**config.mk**
```make
export PLATFORM = asap7
export DESIGN_NAME = pipe_stage_reg
export DESIGN_NICKNAME = d
export VERILOG_FILES = /design/src/rtl/pipe_stage_reg.sv
export SDC_FILE = /design/constraint.sdc
export NUM_CORES = 1
export LEC_CHECK = 0
export BUFFER_PORTS_ARGS = -buffer_cell BUFx2_ASAP7_75t_R
export CORE_ASPECT_RATIO = 0.8
export CORE_MARGIN = 2
export CORE_UTILIZATION = 62
export CORNER = TC
export CTS_BUF_LIST = BUFx4_ASAP7_75t_R
export DETAILED_ROUTE_END_ITERATION = 12
export PLACE_DENSITY = 0.89
export SYNTH_ARGS = -nofsm -noshare
export SYNTH_HDL_FRONTEND = slang
export SYNTH_SLANG_ARGS = --single-unit
export TNS_END_PERCENT = 100
```
**constraint.sdc**
```tcl
# times in ps, capacitances in fF
create_clock -name clk -period 690 [get_ports clk]
set_clock_uncertainty 10 [all_clocks]
set_input_delay 69 -clock clk [delete_from_list [all_inputs] [get_ports clk]]
set_output_delay 69 -clock clk [all_outputs]
set_load 1 [all_outputs]
```
**src/rtl/pipe_stage_reg.sv**
```systemverilog
// Reusable pipeline stage register: packed payload + control under valid/ready, with flush and optional skid entry.
// Latency 1 cycle; SKID=1 registers in_ready (2 entries), SKID=0 passes out_ready through to in_ready.
module pipe_stage_reg #(
    parameter int DATA_W = 128,
    parameter int CTRL_W = 24,
    parameter int SKID   = 1,
    parameter int CNT_W  = 16
) (
    input  logic              clk,
    input  logic              rst,
    input  logic              in_valid,
    output logic              in_ready,
    input  logic [DATA_W-1:0] in_data,
    input  logic [CTRL_W-1:0] in_ctrl,
    input  logic              flush,
    output logic              out_valid,
    input  logic              out_ready,
    output logic [DATA_W-1:0] out_data,
    output logic [CTRL_W-1:0] out_ctrl,
    output logic [CNT_W-1:0]  stall_cnt
);

    logic              main_valid;
    logic [DATA_W-1:0] main_data;
    logic [CTRL_W-1:0] main_ctrl;
    logic              in_xfer;
    logic              out_xfer;

    assign in_xfer  = in_valid & in_ready;
    assign out_xfer = main_valid & out_ready;

    generate
        if (SKID != 0) begin : g_skid
            logic              skid_valid;
            logic [DATA_W-1:0] skid_data;
            logic [CTRL_W-1:0] skid_ctrl;

            // Only skid_valid (a flop) gates acceptance, so out_ready never reaches in_ready.
            assign in_ready = ~rst & ~skid_valid;

            always_ff @(posedge clk) begin
                if (rst) begin
                    main_valid <= 1'b0;
                    main_data  <= '0;
                    main_ctrl  <= '0;
                    skid_valid <= 1'b0;
                    skid_data  <= '0;
                    skid_ctrl  <= '0;
                end else if (flush) begin
                    main_valid <= 1'b0;
                    skid_valid <= 1'b0;
                end else if (out_xfer) begin
                    if (skid_valid) begin
                        main_data  <= skid_data;
                        main_ctrl  <= skid_ctrl;
                        skid_valid <= 1'b0;
                    end else if (in_xfer) begin
                        main_data  <= in_data;
                        main_ctrl  <= in_ctrl;
                    end else begin
                        main_valid <= 1'b0;
                    end
                end else if (in_xfer) begin
                    if (main_valid) begin
                        skid_data  <= in_data;
                        skid_ctrl  <= in_ctrl;
                        skid_valid <= 1'b1;
                    end else begin
                        main_data  <= in_data;
                        main_ctrl  <= in_ctrl;
                        main_valid <= 1'b1;
                    end
                end
            end
        end else begin : g_single
            assign in_ready = ~rst & (~main_valid | out_ready);

            always_ff @(posedge clk) begin
                if (rst) begin
                    main_valid <= 1'b0;
                    main_data  <= '0;
                    main_ctrl  <= '0;
                end else if (flush) begin
                    main_valid <= 1'b0;
                end else if (in_xfer) begin
                    main_data  <= in_data;
                    main_ctrl  <= in_ctrl;
                    main_valid <= 1'b1;
                end else if (out_xfer) begin
                    main_valid <= 1'b0;
                end
            end
        end
    endgenerate

    always_ff @(posedge clk) begin
        if (rst) begin
            stall_cnt <= '0;
        end else if (main_valid && !out_ready && (stall_cnt != {CNT_W{1'b1}})) begin
            stall_cnt <= stall_cnt + {{(CNT_W-1){1'b0}}, 1'b1};
        end
    end

    assign out_valid = main_valid;
    assign out_data  = main_data;
    assign out_ctrl  = main_valid ? main_ctrl : '0;

endmodule

```
==> run_results.csv <==
group,metric,value,unit
cells_and_area,antenna-diode-count,0,
hold_path,hp-class,"input pin to register",
synth,ys_seq_area_frac,0.445,
pwr,powerDensity,4370,nW/um^2
cells_and_area,areaGrowthSynthToFinish,17.9,%
clock_network,clockBufferDepth,3,
grt,grt_max_degree,175,
cells_and_area,final_area,249,sq um
setup_path,crit_cells,7,
timing,tightest_slew,357,ps
synth,netlist_instances,1468,
setup_path,path_cells,"BUFx3 > INVx2 > AND3x1 > OA211x2 > BUFx6f > OA211x2 > AOI211x1",
timing,finalMaxSlewViolations,62,
placement,gp_routability_congestion,0.557,
pwr,vdd_ir_drop_max,0.00222,V
cells_and_area,regArea,93.9,sq um
cells_and_area,fillers,1377,
synth,synth_area_leaders,"DFFHQNx1 45%, OA211x2 17%, AOI211x1 13%",
synth,syn-num-nets,1625,
timing,period_needed,530,ps
setup_path,r2r_cells,7,
timing,rsz0062_at_grt,"no",
hold_path,min_path_cells,3,
clock_network,numCtsBuffers,52,
timing,whs,10.0,ps
clock_network,h-tree-depth,2,
synth,ys.flop_type,"DFFHQNx1",
setup_path,cp-end-kind,"register",
synth,synth-seq-cells,322,
floorplan,fp.dieW,24.6,um
clock_network,clockRootBuffer,"BUFx4",
cells_and_area,multiInputGateArea,98.1,sq um
route,vias_per_cell,7.83,
route,num_vias,15800,
setup_path,required,757,ps
synth,syn_avg_cell_area,0.144,sq um
synth,synth_area,211,sq um
synth,yosys.area.top_type,"DFFHQNx1",
setup_path,slowest_delay,94,ps
pwr,power,1.09,mW
job,cap_violations,0,
synth,async_flop_share,0,
route,drt-initial-drc-count,538,
placement,dp_hpwl,3100,um
timing,setup_viol,0,
setup_path,slowest_stage,"OA211x2",
setup_path,cp.arrival,597,ps
setup_path,startpoint_type,"register",
floorplan,coreArea,332,sq um
setup_path,reg2reg_setup_slack,160,ps
clock_network,post-cts-setup-buffers,0,
synth,yosysUniqueCellTypes,28,
route,ant_nets,0,
setup_path,path_buf_inv,3,
setup_path,cpMostUsedCell,"OA211x2",
placement,place_area,227,sq um
floorplan,fp.dieH,20.5,um
synth,synth_top_area_frac,0.445,
status,violations,"max-slew violations",
hold_path,min-delay-start,"in_data[93]",
hold_path,whs_endpoint,"g_skid.skid_data[93]",
floorplan,initial_core_util,0.634,
route,firstDrtPassIters,4,
floorplan,io_pins,327,
clock_network,cts.clk_slew.worst_paths,19,ps
synth,synth_warnings,1,
route,drc,0,
pwr,power_leakage,222,nW
cells_and_area,fin_util,0.748,
setup_path,path_class,"register to register",
placement,portBuffers,326,
floorplan,dieArea,504,sq um
grt,grt_pass1_wl,7840,um
setup_path,worstPathMaxFanout,93,
cells_and_area,drive_gt1_frac,0.473,
route,wl_per_cell,2.52,um
clock_network,clock_latency,98,ps
timing,hold_viol_final,0,
timing,fin_crit_sh,0.769,
route,wl,5090,um
status,status,"finished with violations",
grt,grt_pass1_vias,14800,
timing,final.setup.tns,0,ps
setup_path,rr_startpoint,"out_valid",
setup_path,critPathTopFamily,"compound AO/OA/AOI/OAI gates",
setup_path,r2r-end,"out_data[64]",
grt,globalRoute.totalOverflow,0,
cells_and_area,nNetsFinal,2036,
grt,grtUsageTotal,0.116,
clock_network,cts_tree,"done",
timing,max_freq,1890,MHz
clock_network,clkSinkCount,322,
floorplan,num_rows,60,
timing,slew_headroom,-0.116,
-- how the worst max path moves through the flow --
stage	slack [ps]	startpoint	to
after floorplan	405	rst	out_data[10]
after global placement	225	rst	out_data[49]
after detailed placement	219	rst	out_data[41]
after CTS	216	out_valid	out_data[41]
after global routing	161	out_valid	out_data[64]
final	160	out_valid	out_data[64]
-- Yosys cell counts, drive strengths merged (5+ instances only) --
master / count
OA211: 307
OAI21: 6
AOI211: 154
DFFHQN: 322
INV: 151
BUF: 141
NOR2: 29
AND3: 9
NAND2: 308
OR2: 5
AND2: 6
OR4: 7
OR3: 7
-- placed cells by master, fill, tap and decap left out, types with 9 or more instances in the layout --
master    instances
AND3x1            9
AOI211x1        154
BUFx2           482
BUFx4            73
DFFHQNx1        322
INVx1           149
NAND2x1         308
NOR2x1           29
OA211x2         307
-- tightest hold or removal path, delay by kind of cell --
family	cells	cell delay, ps
AO/OA/AOI/OAI	1	30
buffers and inverters	2	33
-- routing by layer --
metal	share of wire	vias to the layer above	routed length [um]	GRT usage
M1	-	5936	-	-
M2	0.33	8435	1690	0.250
M3	0.47	1196	2400	0.230
M4	0.14	278	695	0.0527
M5	0.060	2	305	0.0379
M6	0	0	0	0
M7	0	-	0	0
-- through the flow --
| step | cells | setup slack (ps) |
|---|---|---|
| final | 2025 | 160 |
| after global routing | 2025 | 161 |
| after CTS | 2021 | 216 |
| after detailed placement | 1784 | 219 |
| after global placement | 1784 | 225 |
| after floorplan | 1468 | 405 |
-- flip-flops by register name, summed over array words and instances (netlist names) --
| name | flops |
|---|---|
| g_skid.skid_data | 128 |
| stall_cnt | 16 |
| out_data | 128 |
| g_skid.skid_ctrl | 24 |
| g_skid.skid_valid | 1 |
| out_valid | 1 |
| main_ctrl | 24 |
-- report_power, final --
part           internal (mW)  switching (mW)
sequential             0.574          0.0116
clock                  0.190           0.193
combinational         0.0599          0.0584
total                  0.824           0.263
-- final cells by class --
| class | count | share of cell area |
|---|---|---|
| Sequential cell | 322 | 0.378 |
| Clock buffer | 73 | 0.0300 |
| Multi-Input combinational cell | 854 | 0.395 |
| Inverter | 151 | 0.0267 |
| Tap cell | 120 | 0.0141 |
| Clock inverter | 7 | 0.00170 |
| Timing Repair Buffer | 498 | 0.155 |
-- timing repair --
action                    CTS  global route
gates resized for setup     0             0
hold endpoints to repair  154             0
hold buffers              157             0
-- logic make-up after synthesis --
group | share of synthesized area
compound gates | 0.305
simple gates | 0.157
flops | 0.445
buf+inv | 0.0892
xor+xnor | 0.00311
Power figures use the tool's default switching activity.
